### src/rtl/idu_pkg.sv
// Shared decode constants for the instruction decode queue: opcode and SRAM-type
// codes, field positions as functions of instruction width, and one-hot bit indices.
package idu_pkg;

  localparam logic [3:0] OPC_LD   = 4'h1;
  localparam logic [3:0] OPC_ST   = 4'h2;
  localparam logic [3:0] OPC_STM  = 4'h3;
  localparam logic [3:0] OPC_MM   = 4'h4;
  localparam logic [3:0] OPC_ACT  = 4'h5;
  localparam logic [3:0] OPC_POOL = 4'h6;
  localparam logic [3:0] OPC_WFI  = 4'hF;

  localparam logic [1:0] SRAM_IRAM = 2'b00;
  localparam logic [1:0] SRAM_ORAM = 2'b01;
  localparam logic [1:0] SRAM_WRAM = 2'b10;

  localparam int OP_W         = 7;
  localparam int OP_LD_BIT    = 0;
  localparam int OP_ST_BIT    = 1;
  localparam int OP_STM_BIT   = 2;
  localparam int OP_MM_BIT    = 3;
  localparam int OP_ACT_BIT   = 4;
  localparam int OP_POOL_BIT  = 5;
  localparam int OP_WFI_BIT   = 6;

  localparam int SEL_W        = 3;
  localparam int SEL_IRAM_BIT = 0;
  localparam int SEL_WRAM_BIT = 1;
  localparam int SEL_ORAM_BIT = 2;

  typedef enum logic {
    ST_RUN      = 1'b0,
    ST_WFI_WAIT = 1'b1
  } idu_state_e;

  function automatic int op_msb(input int ins_w);
    return ins_w - 1;
  endfunction

  function automatic int op_lsb(input int ins_w);
    return ins_w - 4;
  endfunction

  function automatic int sram_msb(input int ins_w);
    return ins_w - 5;
  endfunction

  function automatic int sram_lsb(input int ins_w);
    return ins_w - 6;
  endfunction

endpackage

### src/rtl/idu_sync_fifo.sv
// Synchronous FIFO with registered occupancy and a flush that wins over push/pop.
// The read port reads zero whenever the FIFO is empty.
module idu_sync_fifo #(
  parameter int WIDTH = 64,
  parameter int DEPTH = 4,
  localparam int AW = $clog2(DEPTH),
  localparam int CW = $clog2(DEPTH + 1)
) (
  input  logic             clk,
  input  logic             rst,
  input  logic             push,
  input  logic             pop,
  input  logic             flush,
  input  logic [WIDTH-1:0] wdata,
  output logic [WIDTH-1:0] rdata,
  output logic [CW-1:0]    count,
  output logic             empty,
  output logic             full
);

  logic [WIDTH-1:0] mem_r [DEPTH];
  logic [AW-1:0]    wr_ptr_r;
  logic [AW-1:0]    rd_ptr_r;
  logic [CW-1:0]    count_r;
  logic             do_push_s;
  logic             do_pop_s;

  assign empty     = (count_r == '0);
  assign full      = (count_r == CW'(DEPTH));
  assign do_push_s = push & ~flush & ~full;
  assign do_pop_s  = pop & ~flush & ~empty;
  assign count     = count_r;
  assign rdata     = empty ? '0 : mem_r[rd_ptr_r];

  // Storage write; contents are only observable through a valid read pointer.
  always_ff @(posedge clk) begin
    if (do_push_s) begin
      mem_r[wr_ptr_r] <= wdata;
    end
  end

  // Pointers and occupancy; power-of-two depth makes the wrap implicit.
  always_ff @(posedge clk or posedge rst) begin
    if (rst) begin
      wr_ptr_r <= '0;
      rd_ptr_r <= '0;
      count_r  <= '0;
    end else if (flush) begin
      wr_ptr_r <= '0;
      rd_ptr_r <= '0;
      count_r  <= '0;
    end else begin
      if (do_push_s) wr_ptr_r <= wr_ptr_r + AW'(1);
      if (do_pop_s)  rd_ptr_r <= rd_ptr_r + AW'(1);
      case ({do_push_s, do_pop_s})
        2'b10:   count_r <= count_r + CW'(1);
        2'b01:   count_r <= count_r - CW'(1);
        default: count_r <= count_r;
      endcase
    end
  end

endmodule

### src/rtl/idu_queue.sv
// Instruction decode queue between IFU and LSU: buffers fetched instructions, decodes
// the head, drops illegal encodings with a sticky error, and stalls dispatch after WFI.
module idu_queue
  import idu_pkg::*;
#(
  parameter int INS_W = 64,
  parameter int DEPTH = 4,
  parameter int CNT_W = $clog2(DEPTH + 1)
) (
  input  logic             clk,
  input  logic             rst,
  input  logic             ifu_idu_vld,
  input  logic [INS_W-1:0] ifu_idu_ins,
  input  logic             ifu_idu_flush,
  output logic             idu_ifu_rdy,
  output logic             idu_ifu_wfi,
  output logic             idu_lsu_vld,
  output logic [OP_W-1:0]  idu_lsu_op,
  output logic [SEL_W-1:0] idu_lsu_sram_sel,
  output logic [INS_W-1:0] idu_lsu_ins,
  input  logic             lsu_idu_rdy,
  input  logic             lsu_idu_wfi_done,
  output logic             idu_err,
  output logic [7:0]       idu_err_cnt,
  output logic [CNT_W-1:0] idu_occ
);

  localparam int OP_MSB   = op_msb(INS_W);
  localparam int OP_LSB   = op_lsb(INS_W);
  localparam int SRAM_MSB = sram_msb(INS_W);
  localparam int SRAM_LSB = sram_lsb(INS_W);

  idu_state_e        state_r;
  idu_state_e        state_nxt_s;
  logic [INS_W-1:0]  head_s;
  logic [CNT_W-1:0]  occ_s;
  logic              empty_s;
  logic              full_s;
  logic              push_s;
  logic              pop_s;
  logic              err_inc_s;
  logic              legal_s;
  logic              head_ok_s;
  logic [3:0]        opc_s;
  logic [1:0]        sram_s;
  logic [OP_W-1:0]   op_dec_s;
  logic [SEL_W-1:0]  sel_dec_s;
  logic              err_r;
  logic [7:0]        err_cnt_r;

  // Ready looks at the registered count only, so a same-cycle pop never frees a slot.
  assign idu_ifu_rdy = ~ifu_idu_flush & ~full_s;
  assign push_s      = ifu_idu_vld & idu_ifu_rdy;

  idu_sync_fifo #(
    .WIDTH (INS_W),
    .DEPTH (DEPTH)
  ) u_fifo (
    .clk   (clk),
    .rst   (rst),
    .push  (push_s),
    .pop   (pop_s),
    .flush (ifu_idu_flush),
    .wdata (ifu_idu_ins),
    .rdata (head_s),
    .count (occ_s),
    .empty (empty_s),
    .full  (full_s)
  );

  // Head decode: one-hot op, SRAM select for LD/ST, and legality of the encoding.
  always_comb begin
    opc_s     = head_s[OP_MSB:OP_LSB];
    sram_s    = head_s[SRAM_MSB:SRAM_LSB];
    op_dec_s  = '0;
    sel_dec_s = '0;
    legal_s   = 1'b0;
    case (opc_s)
      OPC_LD: begin
        op_dec_s[OP_LD_BIT] = 1'b1;
        case (sram_s)
          SRAM_IRAM: begin sel_dec_s[SEL_IRAM_BIT] = 1'b1; legal_s = 1'b1; end
          SRAM_WRAM: begin sel_dec_s[SEL_WRAM_BIT] = 1'b1; legal_s = 1'b1; end
          default:   begin sel_dec_s = '0; legal_s = 1'b0; end
        endcase
      end
      OPC_ST: begin
        op_dec_s[OP_ST_BIT] = 1'b1;
        case (sram_s)
          SRAM_IRAM: begin sel_dec_s[SEL_IRAM_BIT] = 1'b1; legal_s = 1'b1; end
          SRAM_WRAM: begin sel_dec_s[SEL_WRAM_BIT] = 1'b1; legal_s = 1'b1; end
          SRAM_ORAM: begin sel_dec_s[SEL_ORAM_BIT] = 1'b1; legal_s = 1'b1; end
          default:   begin sel_dec_s = '0; legal_s = 1'b0; end
        endcase
      end
      OPC_STM:  begin op_dec_s[OP_STM_BIT]  = 1'b1; legal_s = 1'b1; end
      OPC_MM:   begin op_dec_s[OP_MM_BIT]   = 1'b1; legal_s = 1'b1; end
      OPC_ACT:  begin op_dec_s[OP_ACT_BIT]  = 1'b1; legal_s = 1'b1; end
      OPC_POOL: begin op_dec_s[OP_POOL_BIT] = 1'b1; legal_s = 1'b1; end
      OPC_WFI:  begin op_dec_s[OP_WFI_BIT]  = 1'b1; legal_s = 1'b1; end
      default:  begin op_dec_s = '0; legal_s = 1'b0; end
    endcase
  end

  assign head_ok_s        = legal_s & ~empty_s;
  assign idu_lsu_op       = head_ok_s ? op_dec_s  : '0;
  assign idu_lsu_sram_sel = head_ok_s ? sel_dec_s : '0;
  assign idu_lsu_ins      = head_s;
  assign idu_occ          = occ_s;
  assign idu_err          = err_r;
  assign idu_err_cnt      = err_cnt_r;

  // Dispatch control: legal heads wait for the LSU, illegal heads drop in one cycle.
  always_comb begin
    state_nxt_s = state_r;
    pop_s       = 1'b0;
    err_inc_s   = 1'b0;
    idu_lsu_vld = 1'b0;
    idu_ifu_wfi = 1'b0;
    case (state_r)
      ST_RUN: begin
        idu_lsu_vld = head_ok_s;
        if (head_ok_s) begin
          pop_s = lsu_idu_rdy;
          if (lsu_idu_rdy && op_dec_s[OP_WFI_BIT] && !ifu_idu_flush) begin
            state_nxt_s = ST_WFI_WAIT;
          end else begin
            state_nxt_s = ST_RUN;
          end
        end else if (!empty_s) begin
          pop_s     = 1'b1;
          err_inc_s = ~ifu_idu_flush;
        end else begin
          pop_s = 1'b0;
        end
      end
      ST_WFI_WAIT: begin
        idu_ifu_wfi = 1'b1;
        if (lsu_idu_wfi_done) begin
          state_nxt_s = ST_RUN;
        end else begin
          state_nxt_s = ST_WFI_WAIT;
        end
      end
      default: state_nxt_s = ST_RUN;
    endcase
  end

  // State register.
  always_ff @(posedge clk or posedge rst) begin
    if (rst) begin
      state_r <= ST_RUN;
    end else begin
      state_r <= state_nxt_s;
    end
  end

  // Sticky error flag and saturating drop counter.
  always_ff @(posedge clk or posedge rst) begin
    if (rst) begin
      err_r     <= 1'b0;
      err_cnt_r <= 8'd0;
    end else if (err_inc_s) begin
      err_r <= 1'b1;
      if (err_cnt_r != 8'hFF) err_cnt_r <= err_cnt_r + 8'd1;
    end
  end

endmodule

### config.mk
export PLATFORM = ihp-sg13g2
export DESIGN_NAME = idu_queue
export DESIGN_NICKNAME = d
export VERILOG_FILES = /design/src/rtl/idu_pkg.sv /design/src/rtl/idu_sync_fifo.sv /design/src/rtl/idu_queue.sv
export SDC_FILE = /design/constraint.sdc
export NUM_CORES = 1
export LEC_CHECK = 0
export BUFFER_PORTS_ARGS = -buffer_cell sg13g2_buf_4
export CAP_MARGIN = 15
export CORE_MARGIN = 25
export CORE_UTILIZATION = 60
export CTS_CLUSTER_DIAMETER = 40
export DETAILED_ROUTE_END_ITERATION = 12
export PLACE_DENSITY = 0.95
export SYNTH_ARGS = -nofsm -noshare
export SYNTH_HDL_FRONTEND = slang
export SYNTH_SLANG_ARGS = --single-unit
### constraint.sdc
create_clock -name clk -period 4.1 [get_ports clk]
set_input_delay 0.41 -clock clk [delete_from_list [all_inputs] [get_ports clk]]
set_output_delay 0.41 -clock clk [all_outputs]
set_load 0.02 [all_outputs]
-- Word level (Yosys, flattened, before mapping)
Memories as Yosys holds them, arrays and structs flattened.
Cells that the tools add are included.
- register bits after elaboration: 17
- bits in writable memories: 256
- bits of input ports: 70
- word-level logic and storage cells: 85
- memories: 1
- memory list (name ; depth ; bits a word ; read ports ; clocked after Yosys merged registers in ; write ports ; line ; source):
    u_fifo.mem_r ; 4 ; 64 ; 1 ; 0 ; 1 ; idu_sync_fifo.sv:21 ; logic [WIDTH-1:0] mem_r [DEPTH];
- $add $sub $neg: 5
- eq/ne operators: 13
- muxes and demuxes: 37
- bitwise operators: 11
- reductions and logical operators: 12
- operators by type and width (operator ; count):
    2-to-1 mux 64 bit ; 1
    2-to-1 mux 1 bit ; 25
    equality test 4 x 3 -> 1 bit (second input constant) ; 3
    case mux 3 bit (2 select lines) ; 2
    adder 8 x 1 -> 8 bit (second input constant) ; 1
    equality test 4 x 2 -> 1 bit (second input constant) ; 2
    2-to-1 mux 2 bit ; 4
    != test 8 bit (second input constant) ; 1
    AND 1 bit ; 7
    2-to-1 mux 7 bit ; 1
    2-to-1 mux 3 bit ; 2
    OR reduction 5 bit ; 1
    adder 2 x 1 -> 2 bit (second input constant) ; 2
    equality test 2 x 1 -> 1 bit (second input constant) ; 2
    equality test 2 bit (second input constant) ; 2
    equality test 4 x 1 -> 1 bit (second input constant) ; 1
    equality test 4 bit (second input constant) ; 1
    inverter 1 bit ; 4
    nonzero test 2 bit ; 2
    adder 3 x 1 -> 3 bit (second input constant) ; 1
    equality test 3 bit (second input constant) ; 1
    logical NOT 3 bit ; 1
    case mux 1 bit (3 select lines) ; 1
    nonzero test 3 bit ; 1
    8 further kinds ; 9

-- Depth between registers and ports, before layout
Gate-level depths: netlist of run 1.
- word-level depth: 14
- gate-level depth with buffers: 12
- mapped depth without buffers: 8

-- By module
Synthesis of run 1 repeated with hierarchy kept, for this count alone.
- cells, all modules: 829
- area, all modules: 23467.4 um^2
- modules (own cells, without submodules) (module ; instances ; cells each ; area an instance (um^2) ; sequential area each (um^2)):
    idu_sync_fifo ; 1 ; 751 ; 22284.5 ; 12884.1
    idu_queue ; 1 ; 78 ; 1183.0 ; 489.9

-- Worst setup path after synthesis of run 1
No wires, ideal clock.
- path kind: register -> register
- start: reg u_fifo.rd_ptr_r[0]
- end: reg u_fifo.count_r[1] (netlist: u_fifo.count[1])
- data arrival time: 1.604 ns
- required time: 3.962 ns
- path slack: 2.358 ns
- stages on the path, launching flop included: 11
- buffers on the path: 2
- cells stage by stage: dfrbpq_1 -> buf_16 -> mux4_1 -> nor2_2 -> inv_2 -> nor4_2 -> nor3_2 -> mux2_1 -> buf_8 -> mux2_1 -> a221oi_1
- cells in the longest elaborated chain, start to end: 14
- RTL lines (what ; line ; source):
    start, declared ; idu_sync_fifo.sv:23 ; logic [AW-1:0] rd_ptr_r;
    start signal, assigned ; idu_sync_fifo.sv:54 ; if (do_pop_s) rd_ptr_r <= rd_ptr_r + AW'(1);
    memory read (4 x 64 bit) * ; - ;
    2-to-1 mux 64 bit * ; idu_sync_fifo.sv:33 ; assign rdata = empty ? '0 : mem_r[rd_ptr_r];
    equality test 2 bit (tied with other cells) ; idu_queue.sv:81, idu_queue.sv:89 ;
    OR reduction 3 bit (no source line) / OR reduction 2 bit (equally long branches) ; - ;
    2-to-1 mux 1 bit (on tied branches) ; idu_queue.sv:89, idu_queue.sv:81 ;
    case mux 1 bit (3 select lines) * ; idu_queue.sv:78 ; case (opc_s)
    AND 1 bit * ; idu_queue.sv:105 ; assign head_ok_s = legal_s & ~empty_s;
    2-to-1 mux 1 bit * ; idu_queue.sv:123 ; if (head_ok_s) begin
    2-to-1 mux 1 bit * ; idu_queue.sv:120 ; case (state_r)
    AND 1 bit * (2 in a row) ; idu_sync_fifo.sv:31 ; assign do_pop_s = pop & ~flush & ~empty;
    equality test 2 x 1 -> 1 bit / equality test 2 bit (equally long branches) ; idu_sync_fifo.sv:55 ; case ({do_push_s, do_pop_s})
    case mux 3 bit (2 select lines) ; idu_sync_fifo.sv:55 ;
    2-to-1 mux 3 bit ; idu_sync_fifo.sv:48 ; end else if (flush) begin
    end signal, assigned ; idu_sync_fifo.sv:56 ; 2'b10: count_r <= count_r + CW'(1);
    end signal, assigned ; idu_sync_fifo.sv:57 ; 2'b01: count_r <= count_r - CW'(1);
    end signal, assigned ; idu_sync_fifo.sv:58 ; default: count_r <= count_r;
    end, declared ; idu_sync_fifo.sv:24 ; logic [CW-1:0] count_r;
Every way passes the cells marked *; elsewhere a longest branch is shown, timed or not.
A chain may end at the register's enable or synchronous reset.

-- Worst setup path in the final report of run 1
- start: reg u_fifo.rd_ptr_r[0]
- end: out idu_lsu_ins[39]
- cells in the longest elaborated chain, start to end: 2
- RTL lines (what ; line ; source):
    memory read (4 x 64 bit) ; - ;
    2-to-1 mux 64 bit ; idu_sync_fifo.sv:33 ;
    end, declared ; idu_queue.sv:20 ; output logic [INS_W-1:0] idu_lsu_ins,
Every way passes these cells.

==> results of run 1 <==
[synthesized netlist by cell type, drive strengths merged]
cell type / n / share of area (%)
mux2: 261 / 21
a21oi: 5 / 0.20
or3: 1 / 0.056
nand2: 16 / 0.51
buf: 61 / 2.4
nor4: 3 / 0.19
xnor2: 4 / 0.26
a21o: 2 / 0.11
and3: 4 / 0.22
nor2: 9 / 0.30
o21ai: 6 / 0.24
nand2b: 9 / 0.36
a221oi: 2 / 0.13
or2: 3 / 0.12
and2: 69 / 2.8
nor2b: 5 / 0.20
xor2: 5 / 0.32
a22oi: 1 / 0.048
tiehi: 1 / 0.032
inv: 15 / 0.37
dfrbpq: 273 / 59
mux4: 64 / 11
nand4: 1 / 0.048
nand3: 7 / 0.28
nor3: 10 / 0.46
[layer usage]
metal	up-vias	part of all wire, %	global-route usage [%]
Metal3	152	40	14.48
Metal1	4069	-	-
Metal5	-	0	0
Metal2	3804	57	26.85
Metal4	0	2.6	0.2493
[logic make-up after synthesis]
| logic type | synth area share (%) |
|---|---|
| buffers and inverters | 2.754 |
| other | 0.03193 |
| multiplexers | 31.56 |
| AND/OR/NAND/NOR | 5.508 |
| flip-flops | 58.84 |
| XOR/XNOR | 0.5748 |
| AO/OA/AOI/OAI | 0.7263 |
[metrics by stage]
step / power [mW] / setup slack, ns
floorplan: 6.492 / 2.358
finish: 10.53 / 1.526
detailed placement: 7.367 / 1.834
CTS: 10.56 / 1.489
global placement: 7.271 / 1.910
global route: 10.89 / 1.376
[cells in the final DEF, fill, tap and decap left out, drive strengths merged, types with 6 or more instances in the layout]
| cell type | Yosys | layout |
|---|---|---|
| nand2b | 9 | 9 |
| mux2 | 261 | 261 |
| nand3 | 7 | 7 |
| nor3 | 10 | 10 |
| dfrbpq | 273 | 273 |
| nand2 | 16 | 16 |
| o21ai | 6 | 6 |
| tiehi | 1 | 256 |
| nor2 | 9 | 9 |
| and2 | 69 | 69 |
| inv | 15 | 38 |
| mux4 | 64 | 64 |
| buf | 61 | 300 |
[area by class of cell]
class	count	area [um^2]	share of cell area [%]
tie	256	1858	6.227
sequential	273	13370	44.82
timing repair buffer	231	2823	9.462
clock inverter	23	172.4	0.5777
multi-input combinational	487	8722	29.23
clock buffer	69	2803	9.396
inverter	15	83.46	0.2797
[worst max path at each step]
stage	end	slack [ns]	depth (start not counted)
2_1_floorplan	u_fifo.count[1]	2.36	10
3_3_place_gp	idu_lsu_ins[36]	1.91	6
3_5_place_dp	idu_lsu_ins[39]	1.83	6
4_1_cts	idu_lsu_ins[40]	1.49	6
5_1_grt	idu_lsu_ins[35]	1.38	6
6_report	idu_lsu_ins[39]	1.53	6
[sequential cells by signal, summed over array words and instances, names as in the netlist]
signal           flops
idu_err_cnt          8
state_r              1
u_fifo.count         3
u_fifo.mem_r       256
idu_err              1
u_fifo.rd_ptr_r      2
u_fifo.wr_ptr_r      2
[power by group through the flow]
stage	registers, mW	logic [mW]	clock network [mW]
floorplan	4.70	1.80	0
global placement	4.76	2.51	0
detailed placement	4.79	2.58	0
CTS	4.78	2.62	3.16
global route	4.83	2.78	3.28
finish	4.78	2.60	3.15
==> results_dict.tcl, run 1 <==
set metrics [dict create \
    status "complete, no violations" \
    rsz_0062_raised_after_global_routing "false" \
    summed_area_of_non_filler_cells_in_the_final_layout_um2 29840 \
    p_switching_mw 2.343 \
    grt_first_pass_wirelength_um 68820 \
    postCtsSetupBuffers 0 \
    post_route_cells_drive_above_1_share_pct 18.17 \
    global_route.usage.total_pct 10.05 \
    tap-cell-count 0 \
    overflow 0 \
    timing.fmax_mhz 388.6 \
    cts-htree-levels 3 \
    holdPathStages 2 \
    number_of_max_fanout_violations_in_the_final_report 0 \
    number_of_buffer_and_inverter_instances_along_the_worst_setup_path 4 \
    power_per_cell_area_nw_per_um2 353.0 \
    start_util_pct 60.80 \
    clk_pin_slew_ns 0.02 \
    netlist_instances 837 \
    nNetsFinal 1391 \
    firstDrtPassIters 4 \
    power_switching_share_pct 22.25 \
    grt_max_degree 9 \
    syn_area_per_cell_um2 27.16 \
    cell_internal_pwr_mw 8.187 \
    timing.final.max_slew_violations 0 \
    postRouteAntennaNets 0 \
    hold_path_end "state_r" \
    worst_hold_check_slack_ns 0.2534 \
    crit_path_capture_type "primary output" \
    critical_path.top_delay_family "buffers and inverters" \
    power.share.sequential_pct 45.4 \
    tritoncts "done" \
    via_per_inst 5.927 \
    worst_r2r_endpoint "u_fifo.mem_r[0][16]" \
    cts_root_buf "sg13g2_buf_8" \
    number_of_synthesized_register_bits 273 \
    reg2reg_depth 10 \
    top_level_ports 159 \
    antenna_found_initial 0 \
    leakage_nw 757.9 \
    fin_skew_ns 0.009422 \
    synthToLayoutAreaGrowth_pct 31.27 \
    filler_cell_count 1229 \
    cp_max_fo 8 \
    place.port_buffers 158 \
    stdcell_count 1354 \
    route.final.wire_length_um 45550 \
    startpoint_to_endpoint_class_of_the_critical_path "reg -> out" \
    wl_metal2_um 26030 \
    startpoint "u_fifo.rd_ptr_r[0]" \
    metal3_wirelength_um 18320 \
    finalHoldViolCount 0 \
    die_area_um2 59840 \
    rows 51 \
    critical-path-slowest-cell "sg13g2_buf_1" \
    placed_area_um2 26860 \
    syn-cell-area_um2 22730 \
    number_of_sinks_handled_by_clock_tree_synthesis 273 \
    hp-class "in -> reg" \
    max-clock-path-buffers 3 \
    reg2reg_slack_ns 1.85 \
    worst_r2r_startpoint "u_fifo.count[1]" \
    cpPeakStageDelay_ns 0.41 \
    totalNegativeSetupSlack_ns 0 \
    crit_arrival_ns 2.16 \
    drt-initial-drc-count 496 \
    max_slew_margin_pct 80.98 \
    sequential_element_share_of_the_synthesized_area_pct 58.84 \
    utilization_pct 79.81 \
    min_period_ns 2.574 \
    cts_buffers 57 \
    routed_wire_length_per_instance_um 33.64 \
    crit_chain "buf_1, buf_1, buf_1, mux4_1, and2_1, buf_4" \
    vias 8025 \
    power.share.combinational_pct 24.6 \
    drc_errors 0 \
    post-place-cells 1262 \
    finalCritPeriodShare_pct 62.77 \
    first_global_vias 8838 \
    worstSetupStartpointType "flip-flop" \
    die_width_um 244.6 \
    ys_warn_count 1 \
    fp.coreArea_um2 37380 \
    worst_path_most_repeated_cell "sg13g2_buf_1" \
    clock_latency_ns 0.31 \
    fp.dieH_um 244.6 \
    metal4_wirelength_um 1200 \
    finalWeightedCongestion 0.5181 \
    maxCapViolations 0 \
    share_clk_of_total_power_pct 30.0 \
    post_cts_hold_buffer_count 0 \
    place.detailed.hpwl_um 32280 \
    cts_resized 0 \
    antenna_cells 0 \
    max_slew.worst_pin.slew_ns 0.4769 \
    setup_viol 0 \
    timing.critical_path.required_ns 3.69 \
    synth.lib_cells_used.distinct 33 \
    vdd.ir_drop.worst_uv 4942 \
    hold_start "lsu_idu_wfi_done" \
]
No activity file was read; power rests on OpenSTA's default activity.
==> run 2, diff against run 1 <==
--- a/config.mk
+++ b/config.mk
@@ -8,10 +8,10 @@
 export BUFFER_PORTS_ARGS = -buffer_cell sg13g2_buf_4
 export CAP_MARGIN = 15
 export CORE_MARGIN = 25
-export CORE_UTILIZATION = 60
+export CORE_UTILIZATION = 52
 export CTS_CLUSTER_DIAMETER = 40
 export DETAILED_ROUTE_END_ITERATION = 12
-export PLACE_DENSITY = 0.95
+export PLACE_DENSITY = 0.9
 export SYNTH_ARGS = -nofsm -noshare
 export SYNTH_HDL_FRONTEND = slang
 export SYNTH_SLANG_ARGS = --single-unit
==> constraint.sdc (replaced) <==
create_clock -name clk -period 2.35 [get_ports clk]
set_input_delay 0.235 -clock clk [delete_from_list [all_inputs] [get_ports clk]]
set_output_delay 0.235 -clock clk [all_outputs]
set_load 0.02 [all_outputs]
==> run 2 against run 1 <==
Compared with the run above:
- clock power grew 93%
- cell count increased by 1.8%
- power rose by 80%
- clock skew down 0.0030 ns
- final area increased by 1.8%
- largest cell class unchanged
- global-route usage fell by 1.5 points
==> results_dict.tcl, run 2 (synthesis results as in run 1) <==
set metrics [dict create \
    crit_arrival_ns 1.98 \
    most-common-layout-cells "sg13g2_dfrbpq_1, sg13g2_mux2_1, sg13g2_tiehi" \
    die_area_um2 67120 \
    drt-initial-drc-count 382 \
    p_switching_mw 4.126 \
    postRouteAntennaNets 0 \
    setup_viol 0 \
    drc_errors 0 \
    number_of_sinks_handled_by_clock_tree_synthesis 273 \
    multi_input_area_um2 8722 \
    crit_chain "buf_2, buf_1, buf_1, buf_2, mux4_1, and2_1, buf_4" \
    power.share.combinational_pct 24.0 \
    die_width_um 259.1 \
    timing.fmax_mhz 451.0 \
    share_clk_of_total_power_pct 32.1 \
    nNetsFinal 1407 \
    route.final.wire_length_um 43330 \
    top_signal_layer_used "Metal4" \
    fp.coreArea_um2 42520 \
    startpoint_to_endpoint_class_of_the_critical_path "reg -> out" \
    wl_metal2_um 24990 \
    fin_skew_ns 0.006423 \
    first_global_vias 8747 \
    filler_cell_count 1648 \
    maxCapViolations 0 \
    antenna_found_initial 0 \
    clk_pin_slew_ns 0.03 \
    finalCritPeriodShare_pct 94.35 \
    tap-cell-count 0 \
    power_switching_share_pct 21.82 \
    cts-htree-levels 3 \
    registers.top_by_ff_count "u_fifo.mem_r" \
    grt_first_pass_wirelength_um 66470 \
    cp_max_fo 8 \
    post_route_cells_drive_above_1_share_pct 19.72 \
    max_slew.worst_pin.slew_ns 0.4198 \
    cts_root_buf "sg13g2_buf_8" \
    place.port_buffers 158 \
    post_cts_hold_buffer_count 0 \
    number_of_buffer_and_inverter_instances_along_the_worst_setup_path 5 \
    cell_internal_pwr_mw 14.79 \
    synthToLayoutAreaGrowth_pct 33.59 \
    crit_path_capture_type "primary output" \
    fp.dieH_um 259.1 \
    leakage_nw 1049 \
    cts_buffers 60 \
    cpPeakStageDelay_ns 0.31 \
    firstDrtPassIters 4 \
    via_per_inst 5.629 \
    largest_register_ffs 256 \
    max-clock-path-buffers 3 \
    layout.area.seq_um2 13370 \
    max_slew_margin_pct 83.26 \
    timing.critical_path.required_ns 2.12 \
    routed_wire_length_per_instance_um 31.42 \
    global_route.usage.total_pct 8.591 \
    number_of_max_fanout_violations_in_the_final_report 0 \
    worstSetupStartpointType "flip-flop" \
    critical_path.top_delay_family "buffers and inverters" \
    finalWeightedCongestion 0.5202 \
    final_common_cell "sg13g2_dfrbpq_1" \
    rows 54 \
    totalNegativeSetupSlack_ns 0 \
    grt_max_degree 9 \
    start_util_pct 53.45 \
    status "complete, no violations" \
    tritoncts "done" \
    rsz_0062_raised_after_global_routing "false" \
    timing.final.max_slew_violations 0 \
    hp-class "in -> reg" \
    setup_slack_ns 0.1329 \
    overflow 0 \
    top_level_ports 159 \
    metal3_wirelength_um 17990 \
    vdd.ir_drop.worst_uv 8762 \
    place.detailed.hpwl_um 32790 \
    utilization_pct 71.41 \
    power.share.sequential_pct 43.9 \
    clock_latency_ns 0.32 \
    vias 7763 \
    min_period_ns 2.217 \
    antenna_cells 0 \
    critical-path-slowest-cell "sg13g2_buf_1" \
    finalHoldViolCount 0 \
    worst_hold_check_slack_ns 0.06129 \
    power_per_cell_area_nw_per_um2 622.9 \
    metal4_wirelength_um 349 \
    pre_cts_ws_ns 0.3425 \
]
-- run 2: cell types whose count changed in the layout (fill, tap and decap cells not counted), sizes merged --
cell,previous run,this run
buf,300,322
inv,38,41
-- run 2: power by group through the flow --
stage | sequential, mW | clock (mW) | combinational [mW]
after floorplan | 8.19 | 0 | 3.13
after global placement | 8.31 | 0 | 4.42
after detailed placement | 8.36 | 0 | 4.51
after global routing | 8.40 | 6.29 | 4.86
final | 8.31 | 6.07 | 4.54
after CTS | 8.32 | 6.10 | 4.58
-- run 2: layer usage --
metal   up-vias  global-route usage [%]
Metal1     4102                       -
Metal2     3589                   22.51
Metal3       72                   12.82
Metal4        0                 0.06518
Metal5        -                       0
-- run 2: cell type report --
cell class,instances,area share (%)
flip-flops and latches,273,44.05
multi-input cells,487,28.72
repair buffers,244,9.776
tie cells,256,6.119
clock inverters,26,0.6274
clock buffers,78,10.43
inverters,15,0.2749
-- run 2: worst paths after layout --
kind,startpoint,depth (start not counted),slack [ns],to
min in group asynchronous,rst,2,0.18,idu_err_cnt[3]
worst max-delay path,u_fifo.rd_ptr_r[0],7,0.13,idu_lsu_ins[48]
worst min register to register,idu_err,1,0.28,idu_err
max in group asynchronous,rst,3,1.84,u_fifo.wr_ptr_r[0]
worst max register to register,u_fifo.rd_ptr_r[0],11,0.25,u_fifo.count[1]
worst min-delay path,lsu_idu_wfi_done,2,0.06,state_r
-- run 2: through the flow --
stage | cell area (um^2) | std cells | power [mW]
CTS | 30360 | 1379 | 19.00
finish | 30360 | 1379 | 18.91
detailed placement | 27000 | 1275 | 12.87
floorplan | 24580 | 1092 | 11.33
global route | 30360 | 1379 | 19.55
global placement | 27000 | 1275 | 12.73
-- run 2: repair_timing --
action	in CTS	in global routing
gates resized for setup	1	3
setup endpoints to repair	8	20
endpoints found under the hold margin	0	0
setup buffers	0	0
